==> src/rtl/ch_readout_ctrl_if.sv <==
// Host and channel signal bundle for ch_readout_ctrl.
// master: the controller (drives instructions, serial clock, results).
// slave : host/channel side (drives ARM, config, STOP_REQUEST, CNT_SER, READY).
interface ch_readout_ctrl_if;
    localparam int unsigned MODE_W  = 2;
    localparam int unsigned PT_W    = 8;
    localparam int unsigned TO_W    = 16;
    localparam int unsigned SEL_W   = 3;
    localparam int unsigned FLD_W   = 10;
    localparam int unsigned TRIG_W  = 3;

    logic              ARM;
    logic [MODE_W-1:0] MODE_IN;
    logic [PT_W-1:0]   POST_TRIG;
    logic [TO_W-1:0]   TIMEOUT;
    logic              STOP_REQUEST;
    logic              CNT_SER;
    logic              READY;

    logic              INST_START;
    logic              INST_STOP;
    logic              INST_READOUT;
    logic [MODE_W-1:0] MODE;
    logic [SEL_W-1:0]  SELECT_REG;
    logic              SPI_CLK;
    logic [FLD_W-1:0]  CA;
    logic [FLD_W-1:0]  CB;
    logic [FLD_W-1:0]  CC;
    logic [FLD_W-1:0]  CD;
    logic [FLD_W-1:0]  CE;
    logic [TRIG_W-1:0] TRIG_CNT;
    logic              VALID;
    logic              TIMED_OUT;
    logic              BUSY;

    modport master (
        input  ARM, MODE_IN, POST_TRIG, TIMEOUT, STOP_REQUEST, CNT_SER, READY,
        output INST_START, INST_STOP, INST_READOUT, MODE, SELECT_REG, SPI_CLK,
               CA, CB, CC, CD, CE, TRIG_CNT, VALID, TIMED_OUT, BUSY
    );

    modport slave (
        output ARM, MODE_IN, POST_TRIG, TIMEOUT, STOP_REQUEST, CNT_SER, READY,
        input  INST_START, INST_STOP, INST_READOUT, MODE, SELECT_REG, SPI_CLK,
               CA, CB, CC, CD, CE, TRIG_CNT, VALID, TIMED_OUT, BUSY
    );
endinterface

==> src/rtl/ch_readout_ctrl.sv <==
// Channel acquisition/readout sequencer: start pulse, trigger wait with
// blanking and timeout, post-trigger delay, stop/readout pulses, then a
// 7-byte serial shift (SPI_CLK, SELECT_REG) recovering five 10-bit counters
// and a 3-bit trigger count, held until the host acknowledges with READY.
// Ports: FCLK clock, RSTB async active-low reset, bus (master modport) with
// host config/handshake and channel instruction/serial signals.
module ch_readout_ctrl (
    input  logic              FCLK,
    input  logic              RSTB,
    ch_readout_ctrl_if.master bus
);
    localparam int unsigned CNT_W     = 16;
    localparam int unsigned WORD_W    = 56;
    localparam int unsigned FLD_W     = 10;
    localparam int unsigned SHIFT_CYC = 224;
    localparam int unsigned BLANK_CYC = 4;

    typedef enum logic [3:0] {
        S_IDLE, S_START, S_WAIT_TRIG, S_POST, S_STOP, S_RDO, S_GAP, S_SHIFT, S_DONE
    } state_t;

    state_t              state_q, state_d;
    logic [CNT_W-1:0]    cnt_q, cnt_d, cnt_inc;
    logic [1:0]          sync_q;
    logic [WORD_W-1:0]   sreg_q, sreg_d;

    logic                inst_start_q, inst_start_d;
    logic                inst_stop_q, inst_stop_d;
    logic                inst_readout_q, inst_readout_d;
    logic [1:0]          mode_q, mode_d;
    logic [2:0]          select_q, select_d;
    logic                spi_clk_q, spi_clk_d;
    logic [FLD_W-1:0]    ca_q, ca_d, cb_q, cb_d, cc_q, cc_d, cd_q, cd_d, ce_q, ce_d;
    logic [2:0]          trig_q, trig_d;
    logic                valid_q, valid_d;
    logic                timed_out_q, timed_out_d;
    logic                busy_q, busy_d;

    // STOP_REQUEST synchronizer
    always_ff @(posedge FCLK or negedge RSTB) begin
        if (!RSTB) sync_q <= '0;
        else       sync_q <= {sync_q[0], bus.STOP_REQUEST};
    end

    // State, counters and registered outputs
    always_ff @(posedge FCLK or negedge RSTB) begin
        if (!RSTB) begin
            state_q        <= S_IDLE;
            cnt_q          <= '0;
            sreg_q         <= '0;
            inst_start_q   <= 1'b0;
            inst_stop_q    <= 1'b0;
            inst_readout_q <= 1'b0;
            mode_q         <= '0;
            select_q       <= '0;
            spi_clk_q      <= 1'b0;
            ca_q           <= '0;
            cb_q           <= '0;
            cc_q           <= '0;
            cd_q           <= '0;
            ce_q           <= '0;
            trig_q         <= '0;
            valid_q        <= 1'b0;
            timed_out_q    <= 1'b0;
            busy_q         <= 1'b0;
        end else begin
            state_q        <= state_d;
            cnt_q          <= cnt_d;
            sreg_q         <= sreg_d;
            inst_start_q   <= inst_start_d;
            inst_stop_q    <= inst_stop_d;
            inst_readout_q <= inst_readout_d;
            mode_q         <= mode_d;
            select_q       <= select_d;
            spi_clk_q      <= spi_clk_d;
            ca_q           <= ca_d;
            cb_q           <= cb_d;
            cc_q           <= cc_d;
            cd_q           <= cd_d;
            ce_q           <= ce_d;
            trig_q         <= trig_d;
            valid_q        <= valid_d;
            timed_out_q    <= timed_out_d;
            busy_q         <= busy_d;
        end
    end

    assign cnt_inc = cnt_q + CNT_W'(1);

    // Next state and next output values
    always_comb begin
        state_d        = state_q;
        cnt_d          = cnt_q;
        sreg_d         = sreg_q;
        inst_start_d   = 1'b0;
        inst_stop_d    = 1'b0;
        inst_readout_d = 1'b0;
        mode_d         = mode_q;
        select_d       = select_q;
        spi_clk_d      = spi_clk_q;
        ca_d           = ca_q;
        cb_d           = cb_q;
        cc_d           = cc_q;
        cd_d           = cd_q;
        ce_d           = ce_q;
        trig_d         = trig_q;
        valid_d        = valid_q;
        timed_out_d    = timed_out_q;

        case (state_q)
            S_IDLE: begin
                if (bus.ARM) begin
                    state_d      = S_START;
                    cnt_d        = '0;
                    mode_d       = bus.MODE_IN;
                    timed_out_d  = 1'b0;
                    inst_start_d = 1'b1;
                end
            end
            S_START: begin
                inst_start_d = 1'b1;
                cnt_d        = cnt_inc;
                if (cnt_q == CNT_W'(1)) begin
                    state_d      = S_WAIT_TRIG;
                    cnt_d        = '0;
                    inst_start_d = 1'b0;
                end
            end
            S_WAIT_TRIG: begin
                // Saturate so a TIMEOUT=0 wait never re-enters the blanking window
                cnt_d = (&cnt_q) ? cnt_q : cnt_inc;
                // Trigger is checked first so it wins over a same-cycle timeout
                if (sync_q[1] && (cnt_q >= CNT_W'(BLANK_CYC))) begin
                    state_d = S_POST;
                    cnt_d   = '0;
                end else if ((bus.TIMEOUT != '0) &&
                             ((17'(cnt_q) + 17'd1) == 17'(bus.TIMEOUT))) begin
                    state_d     = S_STOP;
                    cnt_d       = '0;
                    timed_out_d = 1'b1;
                    inst_stop_d = 1'b1;
                end
            end
            S_POST: begin
                cnt_d = cnt_inc;
                // POST_TRIG=0 degenerates to a single POST cycle
                if (cnt_inc >= CNT_W'(bus.POST_TRIG)) begin
                    state_d     = S_STOP;
                    cnt_d       = '0;
                    inst_stop_d = 1'b1;
                end
            end
            S_STOP: begin
                inst_stop_d = 1'b1;
                cnt_d       = cnt_inc;
                if (cnt_q == CNT_W'(1)) begin
                    state_d        = S_RDO;
                    cnt_d          = '0;
                    inst_stop_d    = 1'b0;
                    inst_readout_d = 1'b1;
                end
            end
            S_RDO: begin
                inst_readout_d = 1'b1;
                cnt_d          = cnt_inc;
                if (cnt_q == CNT_W'(1)) begin
                    state_d        = S_GAP;
                    cnt_d          = '0;
                    inst_readout_d = 1'b0;
                end
            end
            S_GAP: begin
                state_d   = S_SHIFT;
                cnt_d     = '0;
                select_d  = 3'd0;
                spi_clk_d = 1'b0;
            end
            S_SHIFT: begin
                // Each bit: 2 cycles low then 2 high; the falling edge captures
                // and also opens the next bit, so bytes start with SPI_CLK low.
                cnt_d = cnt_inc;
                if (cnt_inc[1:0] == 2'd2) spi_clk_d = 1'b1;
                if (cnt_inc[1:0] == 2'd0) begin
                    spi_clk_d = 1'b0;
                    sreg_d    = {sreg_q[WORD_W-2:0], bus.CNT_SER};
                end
                if (cnt_inc[4:0] == 5'd0) select_d = cnt_inc[7:5];
                if (cnt_inc == CNT_W'(SHIFT_CYC)) begin
                    state_d  = S_DONE;
                    cnt_d    = '0;
                    select_d = select_q;
                    valid_d  = 1'b1;
                    trig_d   = sreg_d[52:50];
                    ce_d     = sreg_d[49:40];
                    cd_d     = sreg_d[39:30];
                    cc_d     = sreg_d[29:20];
                    cb_d     = sreg_d[19:10];
                    ca_d     = sreg_d[9:0];
                end
            end
            S_DONE: begin
                if (bus.READY) begin
                    state_d = S_IDLE;
                    valid_d = 1'b0;
                end
            end
            default: state_d = S_IDLE;
        endcase

        busy_d = (state_d != S_IDLE);
    end

    assign bus.INST_START   = inst_start_q;
    assign bus.INST_STOP    = inst_stop_q;
    assign bus.INST_READOUT = inst_readout_q;
    assign bus.MODE         = mode_q;
    assign bus.SELECT_REG   = select_q;
    assign bus.SPI_CLK      = spi_clk_q;
    assign bus.CA           = ca_q;
    assign bus.CB           = cb_q;
    assign bus.CC           = cc_q;
    assign bus.CD           = cd_q;
    assign bus.CE           = ce_q;
    assign bus.TRIG_CNT     = trig_q;
    assign bus.VALID        = valid_q;
    assign bus.TIMED_OUT    = timed_out_q;
    assign bus.BUSY         = busy_q;
endmodule
==> src/flat_wrapper.sv <==
// flat-port wrapper written by rule: the top's interface ports become plain ports
module ch_readout_ctrl_flat 
  (FCLK, RSTB, bus_ARM, bus_MODE_IN, bus_POST_TRIG, bus_TIMEOUT, bus_STOP_REQUEST, bus_CNT_SER, bus_READY, bus_INST_START, bus_INST_STOP, bus_INST_READOUT, bus_MODE, bus_SELECT_REG, bus_SPI_CLK, bus_CA, bus_CB, bus_CC, bus_CD, bus_CE, bus_TRIG_CNT, bus_VALID, bus_TIMED_OUT, bus_BUSY);
  ch_readout_ctrl_if bus_i ();
  input  logic FCLK;
  input  logic RSTB;
  input wire logic [$bits(bus_i.ARM)-1:0] bus_ARM;
  input wire logic [$bits(bus_i.MODE_IN)-1:0] bus_MODE_IN;
  input wire logic [$bits(bus_i.POST_TRIG)-1:0] bus_POST_TRIG;
  input wire logic [$bits(bus_i.TIMEOUT)-1:0] bus_TIMEOUT;
  input wire logic [$bits(bus_i.STOP_REQUEST)-1:0] bus_STOP_REQUEST;
  input wire logic [$bits(bus_i.CNT_SER)-1:0] bus_CNT_SER;
  input wire logic [$bits(bus_i.READY)-1:0] bus_READY;
  output wire logic [$bits(bus_i.INST_START)-1:0] bus_INST_START;
  output wire logic [$bits(bus_i.INST_STOP)-1:0] bus_INST_STOP;
  output wire logic [$bits(bus_i.INST_READOUT)-1:0] bus_INST_READOUT;
  output wire logic [$bits(bus_i.MODE)-1:0] bus_MODE;
  output wire logic [$bits(bus_i.SELECT_REG)-1:0] bus_SELECT_REG;
  output wire logic [$bits(bus_i.SPI_CLK)-1:0] bus_SPI_CLK;
  output wire logic [$bits(bus_i.CA)-1:0] bus_CA;
  output wire logic [$bits(bus_i.CB)-1:0] bus_CB;
  output wire logic [$bits(bus_i.CC)-1:0] bus_CC;
  output wire logic [$bits(bus_i.CD)-1:0] bus_CD;
  output wire logic [$bits(bus_i.CE)-1:0] bus_CE;
  output wire logic [$bits(bus_i.TRIG_CNT)-1:0] bus_TRIG_CNT;
  output wire logic [$bits(bus_i.VALID)-1:0] bus_VALID;
  output wire logic [$bits(bus_i.TIMED_OUT)-1:0] bus_TIMED_OUT;
  output wire logic [$bits(bus_i.BUSY)-1:0] bus_BUSY;
  assign bus_i.ARM = bus_ARM;
  assign bus_i.MODE_IN = bus_MODE_IN;
  assign bus_i.POST_TRIG = bus_POST_TRIG;
  assign bus_i.TIMEOUT = bus_TIMEOUT;
  assign bus_i.STOP_REQUEST = bus_STOP_REQUEST;
  assign bus_i.CNT_SER = bus_CNT_SER;
  assign bus_i.READY = bus_READY;
  assign bus_INST_START = bus_i.INST_START;
  assign bus_INST_STOP = bus_i.INST_STOP;
  assign bus_INST_READOUT = bus_i.INST_READOUT;
  assign bus_MODE = bus_i.MODE;
  assign bus_SELECT_REG = bus_i.SELECT_REG;
  assign bus_SPI_CLK = bus_i.SPI_CLK;
  assign bus_CA = bus_i.CA;
  assign bus_CB = bus_i.CB;
  assign bus_CC = bus_i.CC;
  assign bus_CD = bus_i.CD;
  assign bus_CE = bus_i.CE;
  assign bus_TRIG_CNT = bus_i.TRIG_CNT;
  assign bus_VALID = bus_i.VALID;
  assign bus_TIMED_OUT = bus_i.TIMED_OUT;
  assign bus_BUSY = bus_i.BUSY;
  ch_readout_ctrl u_core (.FCLK(FCLK), .RSTB(RSTB), .bus(bus_i));
endmodule
==> config.mk <==
export PLATFORM = asap7
export DESIGN_NAME = ch_readout_ctrl_flat
export DESIGN_NICKNAME = d
export VERILOG_FILES = /design/src/rtl/ch_readout_ctrl_if.sv /design/src/rtl/ch_readout_ctrl.sv /design/src/flat_wrapper.sv
export SDC_FILE = /design/constraint.sdc
export NUM_CORES = 1
export LEC_CHECK = 0
export BUFFER_PORTS_ARGS = -buffer_cell BUFx2_ASAP7_75t_R
export CORE_ASPECT_RATIO = 0.75
export CORE_MARGIN = 1
export CORE_UTILIZATION = 54
export CORNER = BC
export CTS_CLUSTER_DIAMETER = 50
export DETAILED_ROUTE_END_ITERATION = 10
export GPL_ROUTABILITY_DRIVEN = 0
export MAX_ROUTING_LAYER = M5
export PLACE_DENSITY_LB_ADDON = 0.25
export SLEW_MARGIN = 40
export SYNTH_ARGS = -nofsm -noshare
export SYNTH_HDL_FRONTEND = slang
export SYNTH_SLANG_ARGS = --single-unit
==> constraint.sdc <==
# times in ps, capacitances in fF
create_clock -name FCLK -period 590 [get_ports FCLK]
set_clock_uncertainty 15 [all_clocks]
set_input_delay 88.5 -clock FCLK [delete_from_list [all_inputs] [get_ports FCLK]]
set_output_delay 88.5 -clock FCLK [all_outputs]
set_load 2 [all_outputs]
; Yosys cells after proc, flatten, opt, wreduce, memory -nomap -nowiden
; Index checks and enable logic that the tools add are counted.
[op_classes]
order_cmp = 2
reduce_logical = 20
mux = 41
addsub = 2
n_eq_ne = 21
[ops]
columns = operator, count
row1 = 16-bit two-way mux, 7
row2 = 16-bit one-hot mux with 6 select lines, 1
row3 = 53-bit two-way mux, 1
row4 = 4-bit two-way mux, 9
row5 = 4-bit one-hot mux with 9 select lines, 1
row6 = 16-bit by 1-bit adder with 17-bit output (second input constant), 1
row7 = 17-bit by 16-bit == test with 1-bit output, 1
row8 = 16-bit by 1-bit adder with 16-bit output (second input constant), 1
row9 = 16-bit by 1-bit == test with 1-bit output (second input constant), 1
row10 = 16-bit by 8-bit == test with 1-bit output (second input constant), 1
row11 = 4-bit by 3-bit == test with 1-bit output (second input constant), 4
row12 = 16-bit by 3-bit >= comparator with 1-bit output (second input constant), 1
row13 = 16-bit by 8-bit >= comparator with 1-bit output, 1
row14 = 16-bit AND reduction, 1
row15 = 16-bit nonzero test, 1
row16 = 1-bit two-way mux, 13
row17 = 1-bit one-hot mux with 2 select lines, 5
row18 = 3-bit AND reduction, 3
row19 = 4-bit by 2-bit == test with 1-bit output (second input constant), 2
row20 = 2-bit inequality test (second input constant), 4
row21 = 3-bit two-way mux, 2
row22 = 2-bit by 1-bit inequality test with 1-bit output (second input constant), 3
row23 = 3-bit one-hot mux with 2 select lines, 1
row24 = 2-bit AND reduction, 3
row25 = 15 further kinds, 18
[totals]
in_bits = 32
wordCells = 105
output_inout_bits = 65
ff_bits = 140

; Depth between registers and ports, before layout
; Gate-level depths: netlist (run 1).
[logic_depth]
ltp_word = 7
mapped_depth = 12
ltp_nobuf = 9

; Least setup slack after synthesis (run 1)
; Ideal clock, no wire load.
[synth_path]
kind = input-to-reg
startpoint = input bus_TIMEOUT[5]
endpoint = register u_core.cnt_q[14]
path_buffers = 1
arrival_time_ps = 293.4
path_stages = 10
setup_time_ps = 14.7
required_time_ps = 560.3
path_slack_ps = 266.9
cell_sequence = OR4x1 > OR5x1 > OR3x1 > OA211x2 > AND4x1 > AND5x2 > OAI21x1 > BUFx6f > AND4x1 > OA21x2
[synth_between]
elab_chain_cells = 5
word_cells_on_any_way = 8
classes_between = eq/ne: 2 / mux: 3 / reduce/logical: 3
[synth_lines]
columns = element, line_no
row1 = start: declaration, flat_wrapper.sv:10  ; input wire logic [$bits(bus_i.TIMEOUT)-1:0] bus_TIMEOUT;
row2 = 17-bit by 16-bit == test with 1-bit output / 16-bit nonzero test (equally long branches), "ch_readout_ctrl.sv:137, ch_readout_ctrl.sv:136"
row3 = 1-bit logical AND (*), ch_readout_ctrl.sv:136  ; end else if ((bus.TIMEOUT != '0) &&
row4 = 16-bit two-way mux, ch_readout_ctrl.sv:136
row5 = 16-bit two-way mux, ch_readout_ctrl.sv:133  ; if (sync_q[1] && (cnt_q >= CNT_W'(BLANK_CYC))) begin
row6 = 16-bit one-hot mux with 6 select lines, ch_readout_ctrl.sv:110  ; case (state_q)
row7 = end signal: assignment, ch_readout_ctrl.sv:68  ; cnt_q <= cnt_d;
row8 = end: declaration, ch_readout_ctrl.sv:23  ; logic [CNT_W-1:0] cnt_q, cnt_d, cnt_inc;
; Every way passes the cells marked *; elsewhere a longest branch is shown, timed or not.
; A chain may end at the register's enable or synchronous reset.

; Worst setup path after layout (run 1)
[layout_path]
startpoint = register u_core.cnt_q[5]
endpoint = register u_core.ce_q[5], in the netlist u_core.bus.CE[5]
[layout_between]
elab_chain_cells = 3
[layout_lines]
columns = element, line_no
row1 = 16-bit by 1-bit adder with 16-bit output, ch_readout_ctrl.sv:88  ; assign cnt_inc = cnt_q + CNT_W'(1);
row2 = 16-bit by 8-bit == test with 1-bit output, ch_readout_ctrl.sv:188  ; if (cnt_inc == CNT_W'(SHIFT_CYC)) begin
row3 = 2-bit AND reduction (no line), n/a
row4 = end signal: assignment, ch_readout_ctrl.sv:61  ; ce_q <= '0;
row5 = end signal: assignment, ch_readout_ctrl.sv:80  ; ce_q <= ce_d;
row6 = end: declaration, ch_readout_ctrl.sv:33  ; logic [FLD_W-1:0] ca_q, ca_d, cb_q, cb_d, cc_q, cc_d, cd_q, cd_d, ce_q, ce_d;
; Every way passes these cells.

==> results.yml, run 1 <==
run_status:
  run_status: "complete, no violations"
floorplan:
  die_h_microns: 14.6
  die_w_microns: 18.8
  start_util_pct: 55.0
  row_count: 46
  dieArea_sq_um: 276
  pin_count: 97
  core_sq_um: 209
clocking:
  cts_setup_buffers: 0
  cts-htree-levels: 4
  cts_resized: 0
  clk_latency_ps: 63
  cts_hold_buffers: 0
  cts_tree: "built"
  clkTransAtPathRegs_ps: 14
  numCtsBuffers: 17
  cts_sinks: 140
  clockBufferDepth: 2
  root_buffer: "BUFx4"
flow_run:
  drv_cap: 0
timing:
  final.setup.tns_ps: 0
  post-route-min-period_ps: 477
  fin_ws_ps: 113
  setup_viol: 0
  max_slew_margin_pct: 43.1
  slew_violations: 0
  fmax_mhz: 2100
  finalCritPeriodShare_pct: 80.8
  worstMarginPinSlew_ps: 182
  hold_viol: 0
  rsz0062_at_grt: "false"
drt:
  via_count: 8045
  wirelength_microns: 2210
  m2Wirelength_microns: 908
  viasPerCell: 7.04
  remaining_drc_errors: 0
  drt_iter0_markers: 217
  routed-wl-m4_microns: 228
  first_pass_iters: 4
  wl_m3_microns: 1010
  wl_per_cell_microns: 1.93
  ant_nets: 0
logic_synthesis:
  ys.warnings.count: 1
  synth.distinct_cells: 47
  syn_area_per_cell_sq_um: 0.138
  yosysTopAreaCellShare_pct: 46.2
  synthArstFlopShare_pct: 100
  synth.top_cells.by_count: "INVx1 (144), DFFASRHQNx1 (140), NAND2x1 (107)"
  syn-cell-area_sq_um: 115
  yosys_register_bits: 140
  seq_area_frac_synth_pct: 46.2
  synth_flop_cell: "DFFASRHQNx1"
  synth_area_leaders: "DFFASRHQNx1 (46%), NAND2x1 (8.2%), OA211x2 (6.0%)"
  synth.most_common_cell: "INVx1"
  yosysTopAreaCell: "DFFASRHQNx1"
  synth_cells: 832
critical_path:
  worstSetupPathType: "reg -> reg"
  start_kind: "register"
  ff2ff_path_depth: 9
  crit_chain: "OR4x1, OR3x2, OR3x1, AO221x1, OR3x2, NOR2x2, INVx2, BUFx3, AO21x1"
  critPathMaxStageDelay_ps: 75
  r2r_end: "u_core.bus.CE[5]"
  crit_top_cell: "OR3x2"
  cp_max_fo: 54
  cp-end-kind: "register"
  r2r_start: "u_core.cnt_q[5]"
  arrival_ps: 518
  worstPathRequired_ps: 632
  r2r_setup_slack_ps: 113
  critPathSlowestCell: "DFFASRHQNx1"
global_route:
  grt_usage_pct: 13.1
  grt_pass1_wl_microns: 3600
  grt_pass1_vias: 7170
  grt_overflow: 0
  grt_max_degree: 83
min_path:
  hp-start: "bus_STOP_REQUEST"
  hold_depth: 1
  hp-class: "in -> reg"
  holdPathEnd: "u_core.sync_q[0]"
pwr:
  swShare_pct: 39.3
  leakage_nw: 71.4
  seqPwrFrac_pct: 38.0
  power_frac_clock_pct: 29.8
  power.total_mw: 1.14
  comb_power_share_pct: 32.3
  p_switching_mw: 0.450
  p_int_mw: 0.694
  power_density_nw_per_um2: 8640
  vdd_ir_drop_max_mv: 2.33
cells_and_area:
  antennaDiodeCount: 0
  area.sequential_sq_um: 53.1
  area_delta_synth_final_pct: 15.3
  multi_input_area_sq_um: 51.4
  drive_gt1_share_pct: 30.3
  nets: 1071
  fin_cells: 1143
  fillers: 1170
place:
  dp_cells: 1112
  io_buffers: 96
  dp_worst_setup_slack_ps: 145
  hpwl_microns: 1570
[routing by layer]
metal | vias up | part of all wire, % | GRT usage, %
M1 | 3035 | - | -
M2 | 4448 | 41 | 25.6
M3 | 485 | 46 | 18.6
M4 | 77 | 10 | 2.57
M5 | 0 | 2.7 | 2.51
M6 | 0 | 0 | -
M7 | - | 0 | -
[state kept, by name, summed over array words and instances (netlist names), 2 cells and up]
register,cells
u_core.bus.CA,10
u_core.bus.CB,10
u_core.bus.CC,10
u_core.bus.CD,10
u_core.bus.CE,10
u_core.bus.MODE,2
u_core.bus.SELECT_REG,3
u_core.bus.TRIG_CNT,3
u_core.cnt_q,16
u_core.sreg_q,53
u_core.state_q,4
u_core.sync_q,2
[logic make-up after synthesis]
logic type / count (synthesis) / synth area share (%)
xor gates and xnor gates: 18 / 2.53
other: 1 / 0.0381
buffers and inverters: 195 / 9.04
adders and majority gates: 3 / 0.343
AOI/OAI and AO/OA: 236 / 22.5
DFF: 140 / 46.2
and+or+nand+nor: 239 / 19.4
[cells in the final DEF (no fill, tap or decap), drive strengths merged, types with 15 or more instances in the layout]
cell type | synthesis | routed
BUF | 50 | 116
OA211 | 59 | 59
OA21 | 46 | 46
AO21 | 75 | 75
DFFASRHQN | 140 | 140
OR3 | 27 | 27
TIEHI | 1 | 140
AND2 | 30 | 30
NAND2 | 107 | 107
INV | 145 | 156
AOI21 | 15 | 15
[stage by stage]
step,cell area [sq um],hold WS [ps],utilization [%]
floorplan,121,15.8,-
global placement,127,16.2,60.8
detailed placement,127,17.0,60.9
CTS,132,7.13,63.4
global route,132,4.01,63.4
finish,132,8.25,63.4
[power groups by stage]
stage | sequential (mW) | clock (mW) | combinational [mW]
floorplan | 0.412 | 0 | 0.345
global placement | 0.438 | 0 | 0.363
detailed placement | 0.439 | 0 | 0.365
CTS | 0.434 | 0.342 | 0.367
global route | 0.440 | 0.356 | 0.387
finish | 0.434 | 0.340 | 0.369
[area by class of cell]
class | instances | share of cell area [%]
Inverter | 145 | 4.80
Timing Repair Buffer | 99 | 5.54
Tap cell | 92 | 2.03
Clock buffer | 17 | 2.54
Clock inverter | 14 | 1.50
Tie cell | 140 | 4.63
Sequential cell | 140 | 40.1
Multi-Input combinational cell | 496 | 38.9
[worst max-delay path by stage]
stage / startpoint / endpoint / slack [ps] / depth (start not counted)
final: u_core.cnt_q[5] / u_core.bus.CE[5] / 113 / 9
after global routing: u_core.cnt_q[5] / u_core.bus.CE[5] / 107 / 9
after CTS: u_core.cnt_q[5] / u_core.bus.CE[5] / 140 / 9
after detailed placement: u_core.cnt_q[5] / u_core.bus.CE[4] / 145 / 9
after global placement: u_core.cnt_q[5] / u_core.bus.CE[5] / 148 / 9
after floorplan: bus_TIMEOUT[5] / u_core.cnt_q[14] / 267 / 10
[worst max-delay path: cells and delay by family (launching register included)]
kind | cells | cell delay, ps
buffers and inverters | 2 | 60
and+or+nand+nor | 5 | 206
DFF | 1 | 75
AOI/OAI and AO/OA | 2 | 60
Note: power is estimated with default switching activity, not from simulation.
==> run 2: changes to the inputs <==
clock period = 430 ps   (was 590 ps; I/O delays follow)
==> run 2 against run 1 <==
Effect of this change: first-iteration DRC count shrank 9.7%; via count grew 3.5%; utilization grew 1.0 points; sequential share of layout area shrank 0.64 points; maximum frequency grew 26%; largest power group unchanged.
==> results.yml, run 2 (synthesized netlist as in run 1, its figures left out) <==
cells_and_area:
  nets: 1089
  antennaDiodeCount: 0
  area_delta_synth_final_pct: 17.1
  mostFrequentLayoutCells: "INVx1 (144), DFFASRHQNx1 (140), TIEHIx1 (140), NAND2x1 (107), BUFx2 (103)"
  largest_register: "u_core.sreg_q"
  drive_gt1_share_pct: 31.5
  final_common_cell: "INVx1"
  largest_registers: "u_core.sreg_q: 53 flops, u_core.cnt_q: 16 flops"
  largest_register_ffs: 53
critical_path:
  cp-end-kind: "register"
  arrival_ps: 410
  ff2ff_path_depth: 9
  r2r_setup_slack_ps: 51
  worstPathRequired_ps: 461
  cp_max_fo: 53
  start_kind: "register"
  worstSetupPathType: "reg -> reg"
drt:
  viasPerCell: 7.16
  m2Wirelength_microns: 953
  wl_m3_microns: 1080
  via_count: 8323
  routed-wl-m4_microns: 256
  highest_layer: "M5"
  wirelength_microns: 2340
  wl_per_cell_microns: 2.01
  ant_nets: 0
  remaining_drc_errors: 0
  drt_iter0_markers: 196
  first_pass_iters: 4
clocking:
  cts_resized: 0
  clkTransAtPathRegs_ps: 15
  root_buffer: "BUFx4"
  clockBufferDepth: 2
  numCtsBuffers: 17
  clk_latency_ps: 63
  cts_sinks: 140
  cts_tree: "built"
  cts-htree-levels: 4
pwr:
  power_frac_clock_pct: 31.0
  seqPwrFrac_pct: 36.5
  p_switching_mw: 0.625
  swShare_pct: 38.8
  power.total_mw: 1.61
  comb_power_share_pct: 32.4
  p_int_mw: 0.987
  power_density_nw_per_um2: 12000
  vdd_ir_drop_max_mv: 4.03
  leakage_nw: 74.2
floorplan:
  dieArea_sq_um: 276
  die_h_microns: 14.6
  core_sq_um: 209
  row_count: 46
  start_util_pct: 55.0
  die_w_microns: 18.8
  pin_count: 97
place:
  io_buffers: 96
  hpwl_microns: 1640
timing:
  max_slew_margin_pct: 42.3
  finalCritPeriodShare_pct: 88.1
  fmax_mhz: 2640
  slew_violations: 0
  rsz0062_at_grt: "false"
  hold_ws_ps: 1.79
  post-route-min-period_ps: 379
  final.setup.tns_ps: 0
  setup_viol: 0
  worstMarginPinSlew_ps: 185
  hold_viol: 0
min_path:
  hp-class: "in -> reg"
  hold_depth: 3
global_route:
  grt_pass1_wl_microns: 3780
  grt_usage_pct: 13.8
  grt_max_degree: 95
  grt_pass1_vias: 7476
  grt_overflow: 0
run_status:
  run_status: "complete, no violations"
flow_run:
  drv_cap: 0
-- run 2: cell type report --
type,instances,area [sq um]
Sequential cell,140,53.1
Clock buffer,20,3.91
Inverter,145,6.36
Fill cell,1114,74.1
Multi-Input combinational cell,496,51.3
Clock inverter,12,1.87
Timing Repair Buffer,117,9.16
Tie cell,140,6.12
Tap cell,92,2.68
-- run 2: critical path: stages, from the launching register on --
cell	delay (ps)
DFFASRHQNx1	58
OR4x1	52
OR3x2	40
OR3x1	30
AO221x1	30
OR3x2	34
NOR2x2	11
BUFx3	40
OA211x2	30
AO21x1	12
-- run 2: power by group through the flow --
stage | Sequential [mW] | Clock (mW) | Combinational [mW]
floorplan | 0.566 | 0 | 0.473
global placement | 0.594 | 0 | 0.511
detailed placement | 0.595 | 0 | 0.515
CTS | 0.588 | 0.504 | 0.519
global route | 0.596 | 0.520 | 0.549
finish | 0.589 | 0.500 | 0.523
-- run 2: timing repair --
action | 4_1_cts | 5_1_grt
hold endpoints to repair | 17 | 0
setup endpoints to repair | 0 | 0
hold buffers | 7 | 0
setup buffers | 0 | 0
-- run 2: final timing paths --
check                                 start                end
max in group asynchronous              RSTB  u_core.sreg_q[35]
hold / removal                    bus_READY  u_core.state_q[3]
min in group asynchronous              RSTB   u_core.cnt_q[15]
setup / recovery            u_core.cnt_q[4]   u_core.bus.CE[7]
hold reg to reg            u_core.sync_q[0]   u_core.sync_q[1]
setup reg to reg            u_core.cnt_q[4]   u_core.bus.CE[7]
-- run 2: metrics by stage --
| stage | worst slack, ps | std cells | utilization [%] | area (sq um) |
|---|---|---|---|---|
| after detailed placement | 59.1 | 1122 | 61.3 | 128 |
| after CTS | 54.2 | 1161 | 64.3 | 134 |
| final | 51.1 | 1162 | 64.5 | 134 |
| after global placement | 63.6 | 1122 | 61.3 | 128 |
| after floorplan | 111 | 971 | - | 121 |
| after global routing | 40.5 | 1162 | 64.5 | 134 |
-- run 2: metal layers --
| metal | GRT usage, % | vias to the layer above |
|---|---|---|
| M1 | - | 3073 |
| M4 | 2.85 | 75 |
| M6 | - | 0 |
| M3 | 19.3 | 540 |
| M7 | - | - |
| M2 | 27.6 | 4635 |
| M5 | 2.28 | 0 |
